## src/rtl/cic_pkg.sv

```systemverilog
// Shared definitions for the CIC rate-change blocks (upsampler / downsampler).
package cic_pkg;

    typedef enum logic {
        IDLE = 1'b0,
        BUSY = 1'b1
    } cic_state_e;

    localparam int unsigned CIC_R_MIN = 2;
    localparam int unsigned CIC_R_MAX = 256;

    // Phase/decimation counter width for a given rate; never narrower than 1 bit.
    function automatic int unsigned cic_cnt_width(input int unsigned r);
        return (r < 2) ? 1 : int'($clog2(r));
    endfunction

endpackage

```

## src/rtl/upsampler.sv

```systemverilog
// Interpolating upsampler: each accepted sample becomes CIC_R output beats,
// phase 0 carries the sample, later phases carry zero or a repeat of it.
module upsampler
    import cic_pkg::*;
#(
    parameter int unsigned DATA_WIDTH_INP = 8,
    parameter int unsigned CIC_R          = 4,
    parameter bit          HOLD_MODE      = 1'b0
) (
    input  logic                             clk,
    input  logic                             reset,
    input  logic signed [DATA_WIDTH_INP-1:0] s_axis_in_tdata,
    input  logic                             s_axis_in_tvalid,
    output logic                             s_axis_in_tready,
    output logic signed [DATA_WIDTH_INP-1:0] m_axis_out_tdata,
    output logic                             m_axis_out_tvalid,
    input  logic                             m_axis_out_tready
);

    localparam int unsigned PW = cic_cnt_width(CIC_R);
    localparam logic [PW-1:0] LAST_PHASE = PW'(CIC_R - 1);

    // Reject unsupported parameterisations at elaboration.
    if (CIC_R < CIC_R_MIN || CIC_R > CIC_R_MAX) begin : g_bad_cic_r
        $error("upsampler: CIC_R=%0d outside supported range 2..256", CIC_R);
    end
    if (DATA_WIDTH_INP < 2 || DATA_WIDTH_INP > 32) begin : g_bad_width
        $error("upsampler: DATA_WIDTH_INP=%0d outside supported range 2..32", DATA_WIDTH_INP);
    end

    cic_state_e                      state_q, state_d;
    logic [PW-1:0]                   phase_q, phase_d;
    logic signed [DATA_WIDTH_INP-1:0] sample_q, sample_d;
    logic signed [DATA_WIDTH_INP-1:0] tdata_q, tdata_d;

    logic last_phase;
    logic out_xfer;
    logic in_ready;
    logic in_xfer;

    // Next-state, handshake and output-beat selection.
    always_comb begin
        state_d    = state_q;
        phase_d    = phase_q;
        sample_d   = sample_q;
        tdata_d    = tdata_q;
        last_phase = (phase_q == LAST_PHASE);
        out_xfer   = (state_q == BUSY) && m_axis_out_tready;
        in_ready   = 1'b0;
        in_xfer    = 1'b0;

        // Accept in IDLE, or while the final phase is leaving this cycle.
        case (state_q)
            IDLE:    in_ready = 1'b1;
            BUSY:    in_ready = last_phase && m_axis_out_tready;
            default: in_ready = 1'b0;
        endcase
        if (reset) begin
            in_ready = 1'b0;
        end
        in_xfer = s_axis_in_tvalid && in_ready;

        case (state_q)
            IDLE: begin
                if (in_xfer) begin
                    state_d  = BUSY;
                    phase_d  = '0;
                    sample_d = s_axis_in_tdata;
                    tdata_d  = s_axis_in_tdata;
                end
            end
            BUSY: begin
                if (out_xfer) begin
                    if (!last_phase) begin
                        phase_d = phase_q + PW'(1);
                        tdata_d = HOLD_MODE ? sample_q : '0;
                    end else if (in_xfer) begin
                        // Back-to-back sample: no bubble between bursts.
                        phase_d  = '0;
                        sample_d = s_axis_in_tdata;
                        tdata_d  = s_axis_in_tdata;
                    end else begin
                        state_d = IDLE;
                        phase_d = '0;
                    end
                end
            end
            default: begin
                state_d = IDLE;
                phase_d = '0;
            end
        endcase
    end

    // State, phase counter, held sample and output data registers.
    always_ff @(posedge clk) begin
        if (reset) begin
            state_q  <= IDLE;
            phase_q  <= '0;
            sample_q <= '0;
            tdata_q  <= '0;
        end else begin
            state_q  <= state_d;
            phase_q  <= phase_d;
            sample_q <= sample_d;
            tdata_q  <= tdata_d;
        end
    end

    assign s_axis_in_tready  = in_ready;
    assign m_axis_out_tdata  = tdata_q;
    assign m_axis_out_tvalid = (state_q == BUSY);

endmodule

```

## config.mk

```make
export PLATFORM = ihp-sg13g2
export DESIGN_NAME = upsampler
export DESIGN_NICKNAME = d
export VERILOG_FILES = /design/src/rtl/cic_pkg.sv /design/src/rtl/upsampler.sv
export SDC_FILE = /design/constraint.sdc
export NUM_CORES = 1
export LEC_CHECK = 0
export CORE_AREA = 18 18 81 84
export CTS_CLUSTER_SIZE = 5
export DETAILED_ROUTE_END_ITERATION = 6
export DIE_AREA = 0 0 99 102
export DONT_BUFFER_PORTS = 1
export GPL_TIMING_DRIVEN = 0
export SLEW_MARGIN = 25
export SYNTH_ARGS = -nofsm -noshare
export SYNTH_HDL_FRONTEND = slang
export SYNTH_SLANG_ARGS = --single-unit
```

## constraint.sdc

```tcl
create_clock -name clk -period 1.9 [get_ports clk]
set_input_delay 0.095 -clock clk [delete_from_list [all_inputs] [get_ports clk]]
set_output_delay 0.095 -clock clk [all_outputs]
set_load 0.02 [all_outputs]
```

==> Word-level counts from Yosys, hierarchy flattened <==
Index checks and enable logic that the tools add are counted.
{ "totals": {"ff_bits": 11, "in_bits": 12, "output_inout_bits": 10} }
{ "op_classes": {"bitwise": 1, "n_mux": 14, "eq_ne": 3, "addsub": 1, "n_reduce_logical": 4} }
{ "op_table": {"columns": ["op", "n"], "rows": [
  ["8-bit two-way mux", 3],
  ["8-bit one-hot mux with 2 select lines", 1],
  ["2-bit two-way mux", 3],
  ["1-bit two-way mux", 4],
  ["1-bit one-hot mux with 2 select lines", 2],
  ["2-bit one-hot mux with 2 select lines", 1],
  ["1-bit logical AND", 3],
  ["2-bit by 1-bit adder with 2-bit output (second input constant)", 1],
  ["2-bit equality test (second input constant)", 1],
  ["2-bit by 1-bit != test with 1-bit output (second input constant)", 1],
  ["2-bit != test (second input constant)", 1],
  ["2-bit AND reduction", 1],
  ["1-bit inverter", 1]
]} }

==> Logic depth before layout (Yosys ltp) <==
Gate-level depths: netlist (run 1).
{ "depth": {"ltp_word": 9, "ltp_mapped": 4, "mapped_depth_nobuf": 3} }

==> Least setup slack after synthesis (run 1) <==
No wires, ideal clock.
{ "synth_timing": {"path_type": "register to register", "startpoint": "reg state_q, in the netlist m_axis_out_tvalid", "endpoint": "reg tdata_q[0], in the netlist m_axis_out_tdata[0]", "arrival_ps": 727, "setup_time_ps": 117, "setup_slack_ps": 1056, "synth_period_minus_slack_ps": 844, "path_stages_with_launch": 4, "path_cell_list": "dfrbpq_1 > mux2_1 > a21oi_2 > a21o_1"} }
{ "synth_via": {"elab_chain_len": 8, "elab_cells_between_ends": 10} }
{ "synth_lines": {"columns": ["item", "line", "text"], "rows": [
  ["start: declaration", "upsampler.sv:31", "cic_state_e state_q, state_d;"],
  ["start signal: assignment", "upsampler.sv:103", "state_q <= state_d;"],
  ["1-bit inverter", null, null],
  ["1-bit one-hot mux with 2 select lines", "upsampler.sv:53", "case (state_q)"],
  ["1-bit two-way mux", "upsampler.sv:58", "if (reset) begin"],
  ["1-bit logical AND", "upsampler.sv:61", "in_xfer = s_axis_in_tvalid && in_ready;"],
  ["8-bit two-way mux (3 in series)", null, null],
  ["8-bit one-hot mux with 2 select lines", "upsampler.sv:63", "case (state_q)"],
  ["end signal: assignment", "upsampler.sv:106", "tdata_q <= tdata_d;"],
  ["end: declaration", "upsampler.sv:34", "logic signed [DATA_WIDTH_INP-1:0] tdata_q, tdata_d;"]
]} }
Several ways; a longest one is shown, not always the timed one. The select of a mux whose other input is x is not followed.
A chain may end at the register's enable or synchronous reset.

==> Worst setup path after layout (run 1) <==
{ "layout_timing": {"startpoint": "reg state_q, in the netlist m_axis_out_tvalid", "endpoint": "reg tdata_q[6], in the netlist m_axis_out_tdata[6]"} }
Same word-level chain as after synthesis.

==> flow_metrics.env, run 1 <==
export IMPL_total_leakage_power_nw=179.6
export IMPL_routed_wirelength_um=2133
export IMPL_cts_tree="built"
export IMPL_cts_root_buf="sg13g2_buf_2"
export IMPL_critPathArrivalTime_ns=1.06
export IMPL_ys_warn_count=1
export IMPL_overflow=0
export IMPL_run_status="finished clean"
export IMPL_worst_slew_pin_slew_ns=0.2265
export IMPL_setup_worst_path_start_class="register"
export IMPL_drc=0
export IMPL_worst_endpoint_required_ns=1.96
export IMPL_post_synth_instance_area_mm2=0.001018
export IMPL_end_kind="register"
export IMPL_fin_util_pct=28.73
export IMPL_period_minus_slack_ns=0.9962
export IMPL_crit_path_max_fanout=8
export IMPL_peakVddDrop_uv=3056
export IMPL_maximum_number_of_pins_on_one_net_before_global_route_repair=9
export IMPL_timing_hold_violations_final=0
export IMPL_finalWeightedCongestion=0.4840
export IMPL_muxShareOfSynthArea_pct=1.783
export IMPL_core_mm2=0.004010
export IMPL_layout_nets=88
export IMPL_clock_sinks=11
export IMPL_achievable_frequency_mhz=1004
export IMPL_setup_tns_ns=0
export IMPL_track_usage_pct=3.087
export IMPL_timing_max_transition_violations_final=0
export IMPL_synth_simple_gate_area_share_pct=17.11
export IMPL_rsz0062_at_grt="no"
export IMPL_number_of_instances_resized_during_post_cts_repair=0
export IMPL_grt_antenna_before_repair=0
export IMPL_synth_top_cell_area_share_pct=52.94
export IMPL_ant_nets=0
export IMPL_seq_area_frac_synth_pct=52.94
export IMPL_ys_top_cells_by_area="sg13g2_dfrbpq_1 53%, sg13g2_a21oi_1 12%, sg13g2_nand3b_1 11%"
export IMPL_cts_reportedPaths_clkPinSlew_ns=0.07
export IMPL_starting_density_pct=25.38
export IMPL_drt_first_pass_iters=3
export IMPL_mostFrequentLayoutCells="13 x sg13g2_a21oi_1, 11 x sg13g2_dfrbpq_1, 11 x sg13g2_tiehi"
export IMPL_timing_critical_path_buf_inv=0
export IMPL_synth_compound_gate_area_share_pct=24.06
export IMPL_synthXorXnorAreaFrac_pct=0
export IMPL_insertion_delay_ns=0.17
export IMPL_worst_slew_margin_rel_pct=90.97
export IMPL_ctsLongestPathBuffers=2
export IMPL_drv_fanout=0
export IMPL_cts_hold_bufs=0
export IMPL_detail_routed_via_count_per_cell=5.853
export IMPL_ys_seq_elements=11
export IMPL_cts_post_setup_buffers_inserted=0
export IMPL_setup_violations=0
export IMPL_critical_path_max_stage_delay_ns=0.32
export IMPL_cts_buffers_inserted=3
export IMPL_worst_hold_path_type="input port to register"
export IMPL_depth_of_the_cts_h_tree=1
export IMPL_cp_startpoint="m_axis_out_tvalid"
export IMPL_avgRoutedWirePerCell_um=28.44
export IMPL_die_area_mm2=0.01010
export IMPL_num_antenna_cells=0
export IMPL_grt_pass1_vias=465
export IMPL_critical_path_top_delay_family="compound AO/OA/AOI/OAI gates"
export IMPL_clock_skew_final_ns=0.003988
export IMPL_critical_path_cell_chain="mux2_1, a21oi_2, a21o_1"
export IMPL_n_tap_cell=0
export IMPL_fraction_of_layout_cells_with_a_size_suffix_above_1_pct=5.333
export IMPL_slowest_stage_cell_crit_path="sg13g2_dfrbpq_1"
export IMPL_cap_violations=0
export IMPL_worstSetupPathType="register to register"
export IMPL_place_detailed_hpwl_um=1683
export IMPL_die_y_um=102
export IMPL_finalCritPeriodShare_pct=52.43
export IMPL_pwr_dens_mw_per_mm2=394.6
export IMPL_io_pins=22
export IMPL_area_growth_pct=13.19
export IMPL_number_of_distinct_library_cell_variants_in_the_gate_level_netlist_after_synthesis=16
export IMPL_gate_count_of_the_mapped_netlist=57
export IMPL_standard_cell_rows=17
export IMPL_vias=439
export IMPL_horizontal_extent_of_the_die_um=99
export IMPL_synth_area_leader_cell="sg13g2_dfrbpq_1"
export IMPL_first_pass_grt_wire_length_um=3261
export IMPL_reg2reg_from="m_axis_out_tvalid"
export IMPL_final_common_cell="sg13g2_a21oi_1"
export IMPL_buffers_on_ports=0
export IMPL_initialDrtViolationCount=80
export IMPL_synth_comb_area_leader="compound AO/OA/AOI/OAI gates"
export IMPL_syn_mean_instance_area_um2=17.86
export IMPL_holdCritStartpoint="m_axis_out_tready"
-- area by class of cell --
type	count	area (um2)
buffer	4	29.03
clock buffer	3	27.22
clock inverter	1	5.443
fill	280	2858
inverter	1	5.443
multi-input combinational	40	437.3
sequential	11	538.9
tie	11	79.83
timing repair buffer	4	29.03
-- where the power goes --
| group | internal (W) | total (W) | switching (W) |
|---|---|---|---|
| sequential | 0.000324 | 0.000337 | 0.0000124 |
| combinational | 0.0000129 | 0.0000300 | 0.0000171 |
| clock | 0.0000333 | 0.0000879 | 0.0000544 |
-- per-layer routing --
| metal | GRT usage (%) | vias up | wire length (um) |
|---|---|---|---|
| Metal5 | 0 | - | 0 |
| Metal4 | 0 | 0 | 27 |
| Metal3 | 5.648 | 8 | 1088 |
| Metal2 | 6.770 | 193 | 1017 |
| Metal1 | - | 238 | - |
-- flip-flops by register name, indices dropped and copies added (netlist names) --
register and flops:
m_axis_out_tvalid 1, phase_q 2, m_axis_out_tdata 8
-- through the flow --
stage / hold slack [ns] / std cells / worst slack [ns] / instance area (um2) / power (W)
floorplan: 0.2156 / 67 / 1.056 / 1090 / 0.0003639
global placement: 0.2306 / 67 / 0.9314 / 1090 / 0.0003710
detailed placement: 0.2316 / 71 / 0.9078 / 1119 / 0.0003740
CTS: 0.04102 / 75 / 0.8808 / 1152 / 0.0004575
global route: 0.04625 / 75 / 0.7700 / 1152 / 0.0004724
finish: 0.03970 / 75 / 0.9038 / 1152 / 0.0004547
-- worst paths after layout --
path	depth (start not counted)	slack (ns)	to
setup reg to reg	3	0.90	m_axis_out_tdata[6]
setup / recovery	3	0.90	m_axis_out_tdata[6]
hold reg to reg	1	0.35	phase_q[0]
hold / removal	2	0.04	phase_q[1]
-- kinds of logic after synthesis --
group | count (synthesis)
DFF | 11
AOI/OAI and AO/OA | 23
muxes | 1
other | 1
and+or+nand+nor | 16
buffers and inverters | 5
-- worst reg2reg max path, stage delays in order (launching register included) --
cell and delay (ns):
sg13g2_dfrbpq_1 0.32, sg13g2_mux2_1 0.23, sg13g2_a21oi_2 0.19, sg13g2_a21o_1 0.15
-- cells in the mapped netlist --
library cell	n
sg13g2_and2_1	1
sg13g2_dfrbpq_1	11
sg13g2_a21o_1	8
sg13g2_nand4_1	1
sg13g2_nor2_1	2
sg13g2_tiehi	1
sg13g2_nand3b_1	9
sg13g2_mux2_1	1
sg13g2_a22oi_1	1
sg13g2_or2_1	1
sg13g2_nand2_1	1
sg13g2_a21oi_1	13
sg13g2_a21oi_2	1
sg13g2_nand3_1	1
sg13g2_buf_1	4
sg13g2_inv_1	1
(Power assumes the default switching activity.)
==> inputs of run 2 (changes only) <==
- ABC_AREA: not set -> 1
- clock period: 1.9 -> 0.9 ns (I/O delays scaled with it)
==> run 2 against run 1 <==
The flow now finishes with violations (negative setup slack). Non-clock buffer count grew 11. Sequential share of layout area shrank 9.3 points. Clock skew down 0.0038 ns. Register-to-register slack lost 0.91 ns. Routed wire length is 7.3% higher. Final cell count up 33%. Area after synthesis grew 6.2%. Maximum frequency is 10% higher. First-iteration DRC count shrank 19%. Critical path depth up 4. Clock-buffer cell count stayed put. Critical endpoint is now m_axis_out_tdata[1].
==> flow_metrics.env, run 2 <==
export IMPL_layout_nets=113
export IMPL_failed_checks="negative setup slack"
export IMPL_standard_cell_rows=17
export IMPL_p_switching_w=0.0001939
export IMPL_number_of_distinct_library_cell_variants_in_the_gate_level_netlist_after_synthesis=16
export IMPL_rsz0062_at_grt="yes"
export IMPL_ctsLongestPathBuffers=2
export IMPL_fin_util_pct=36.20
export IMPL_fin_cells=100
export IMPL_end_kind="register"
export IMPL_timing_hold_violations_final=0
export IMPL_peakVddDrop_uv=5069
export IMPL_maximum_number_of_pins_on_one_net_before_global_route_repair=9
export IMPL_place_detailed_hpwl_um=1729
export IMPL_largest_reg_flops=8
export IMPL_cts_root_buf="sg13g2_buf_2"
export IMPL_cts_buffers_inserted=3
export IMPL_n_tap_cell=0
export IMPL_critical_path_cell_chain="nand2_2, nand4_1, buf_1, inv_2, buf_8, nand2_2, a21oi_2"
export IMPL_num_antenna_cells=0
export IMPL_crit_path_frequent_cell="sg13g2_nand2_2"
export IMPL_syn_mean_instance_area_um2=15.90
export IMPL_setup_violations=2
export IMPL_worstSetupPathType="register to register"
export IMPL_area_growth_pct=34.23
export IMPL_cts_reportedPaths_clkPinSlew_ns=0.06
export IMPL_die_y_um=102
export IMPL_placed_cells=79
export IMPL_timing_critical_path_buf_inv=3
export IMPL_fraction_of_layout_cells_with_a_size_suffix_above_1_pct=32.00
export IMPL_routed_wirelength_um=2288
export IMPL_power_report_internal_total_w=0.0008139
export IMPL_ys_seq_elements=11
export IMPL_timing_max_transition_violations_final=0
export IMPL_worst_hold_path_type="input port to register"
export IMPL_finalCritPeriodShare_pct=100.5
export IMPL_depth_of_the_cts_h_tree=1
export IMPL_ys_flop_type="sg13g2_dfrbpq_1"
export IMPL_worst_endpoint_required_ns=0.94
export IMPL_slowest_stage_cell_crit_path="sg13g2_dfrbpq_2"
export IMPL_drv_fanout=0
export IMPL_mostFrequentLayoutCells="11 x sg13g2_a21oi_2, 11 x sg13g2_buf_1, 11 x sg13g2_tiehi"
export IMPL_starting_density_pct=26.97
export IMPL_netlist_top_cells_count="15 x sg13g2_nand2_1, 11 x sg13g2_dfrbpq_1, 10 x sg13g2_a21oi_1"
export IMPL_post_synth_instance_area_mm2=0.001081
export IMPL_critPathArrivalTime_ns=0.94
export IMPL_worst_hold_slack_ns=0.07515
export IMPL_insertion_delay_ns=0.16
export IMPL_run_status="finished, violations left"
export IMPL_drt_first_pass_iters=4
export IMPL_overflow=0
export IMPL_vias=525
export IMPL_cts_tree="built"
export IMPL_setup_worst_path_start_class="register"
export IMPL_switching_fraction_of_total_power_pct=19.24
export IMPL_critical_path_top_delay_family="flip-flops"
export IMPL_grt_pass1_vias=504
export IMPL_initialDrtViolationCount=65
export IMPL_setup_tns_ns=-0.005394
export IMPL_achievable_frequency_mhz=1105
export IMPL_finalWorstSetupSlack_ns=-0.004764
export IMPL_cap_violations=0
export IMPL_critical_path_max_stage_delay_ns=0.25
export IMPL_horizontal_extent_of_the_die_um=99
export IMPL_track_usage_pct=3.191
export IMPL_ys_top_cells_by_area="sg13g2_dfrbpq_1 50%, sg13g2_nand2_1 10%, sg13g2_a21oi_1 8.4%"
export IMPL_die_area_mm2=0.01010
export IMPL_first_pass_grt_wire_length_um=3369
export IMPL_period_minus_slack_ns=0.9048
export IMPL_final_cell_area_mm2=0.001452
export IMPL_gate_count_of_the_mapped_netlist=68
export IMPL_buffers_on_ports=0
export IMPL_power_share_combinational_pct=12.5
export IMPL_ant_nets=0
export IMPL_avgRoutedWirePerCell_um=22.88
export IMPL_worst_slew_pin_slew_ns=0.3356
export IMPL_pwr_dens_mw_per_mm2=694.4
export IMPL_ys_warn_count=1
export IMPL_finalWeightedCongestion=0.4754
export IMPL_synth_top_cell_area_share_pct=49.83
export IMPL_postPlaceCellArea_mm2=0.001161
export IMPL_crit_path_max_fanout=8
export IMPL_detail_routed_via_count_per_cell=5.250
export IMPL_worst_slew_margin_rel_pct=86.62
export IMPL_grt_antenna_before_repair=0
export IMPL_synth_most_common_cell="sg13g2_nand2_1"
export IMPL_io_pins=22
export IMPL_core_mm2=0.004010
export IMPL_seq_area_frac_synth_pct=49.83
export IMPL_clock_skew_final_ns=0.0002181
export IMPL_sequentialPowerShare_pct=70.5
export IMPL_clock_power_share_pct=17.0
export IMPL_total_leakage_power_nw=163.1
export IMPL_drc=0
export IMPL_synth_area_leader_cell="sg13g2_dfrbpq_1"
export IMPL_clock_sinks=11
[run 2: worst register-to-register path, stage by stage, from the launching register on]
cell and delay, ns:
sg13g2_dfrbpq_2 0.25, sg13g2_nand2_2 0.06, sg13g2_nand4_1 0.13, sg13g2_buf_1 0.10, sg13g2_inv_2 0.04, sg13g2_buf_8 0.08
sg13g2_nand2_2 0.05, sg13g2_a21oi_2 0.06
[run 2: power groups by stage]
stage | registers [W] | logic, W | clock network [W]
floorplan | 0.000716 | 0.0000662 | 0
global placement | 0.000721 | 0.0000772 | 0
detailed placement | 0.000722 | 0.0000816 | 0
CTS | 0.000710 | 0.000108 | 0.000182
global route | 0.000711 | 0.000139 | 0.000201
finish | 0.000711 | 0.000126 | 0.000172
[run 2: kinds of logic after synthesis]
kind of cell	share of synthesized area (%)
AOI/OAI and AO/OA	17.62
buffers and inverters	10.57
DFF	49.83
other	0.6711
and+or+nand+nor	21.31
[run 2: routing by layer]
metal | track usage [%] | vias up | routed length (um)
Metal1 | - | 285 | -
Metal2 | 8.651 | 226 | 1351
Metal3 | 4.385 | 14 | 879
Metal4 | 0.1881 | 0 | 57
Metal5 | 0 | - | 0
[run 2: cell type report]
class | count | area [um2]
Buffer | 1 | 45.36
Clock buffer | 3 | 27.22
Clock inverter | 1 | 5.443
Fill cell | 280 | 2558
Inverter | 10 | 68.95
Multi-Input combinational cell | 45 | 479.0
Sequential cell | 11 | 544.3
Tie cell | 11 | 79.83
Timing Repair Buffer | 18 | 201.4
[run 2: worst paths after layout]
check	from	to	slack (ns)	cells after the start
max	m_axis_out_tvalid	m_axis_out_tdata[1]	-0.005	7
min	m_axis_out_tready	m_axis_out_tvalid	0.08	3
max reg2reg	m_axis_out_tvalid	m_axis_out_tdata[1]	-0.005	7
min reg2reg	m_axis_out_tdata[4]	m_axis_out_tdata[4]	0.38	2
[run 2: what timing repair did]
item / in CTS / in global routing
pin swaps: 3 / 8
endpoints found under the hold margin: 6 / 0
setup buffers: 7 / 4
gates resized for setup: 7 / 9
gates cloned: 0 / 0
endpoints found under the setup margin: 10 / 11
hold buffers: 6 / 0
[run 2: through the flow]
step / setup slack, ns / power [W]
2_1_floorplan: 0.03863 / 0.0007822
3_3_place_gp: -0.1088 / 0.0007983
3_5_place_dp: -0.1408 / 0.0008035
4_1_cts: -0.009104 / 0.001000
5_1_grt: -0.06496 / 0.001052
6_report: -0.004764 / 0.001008
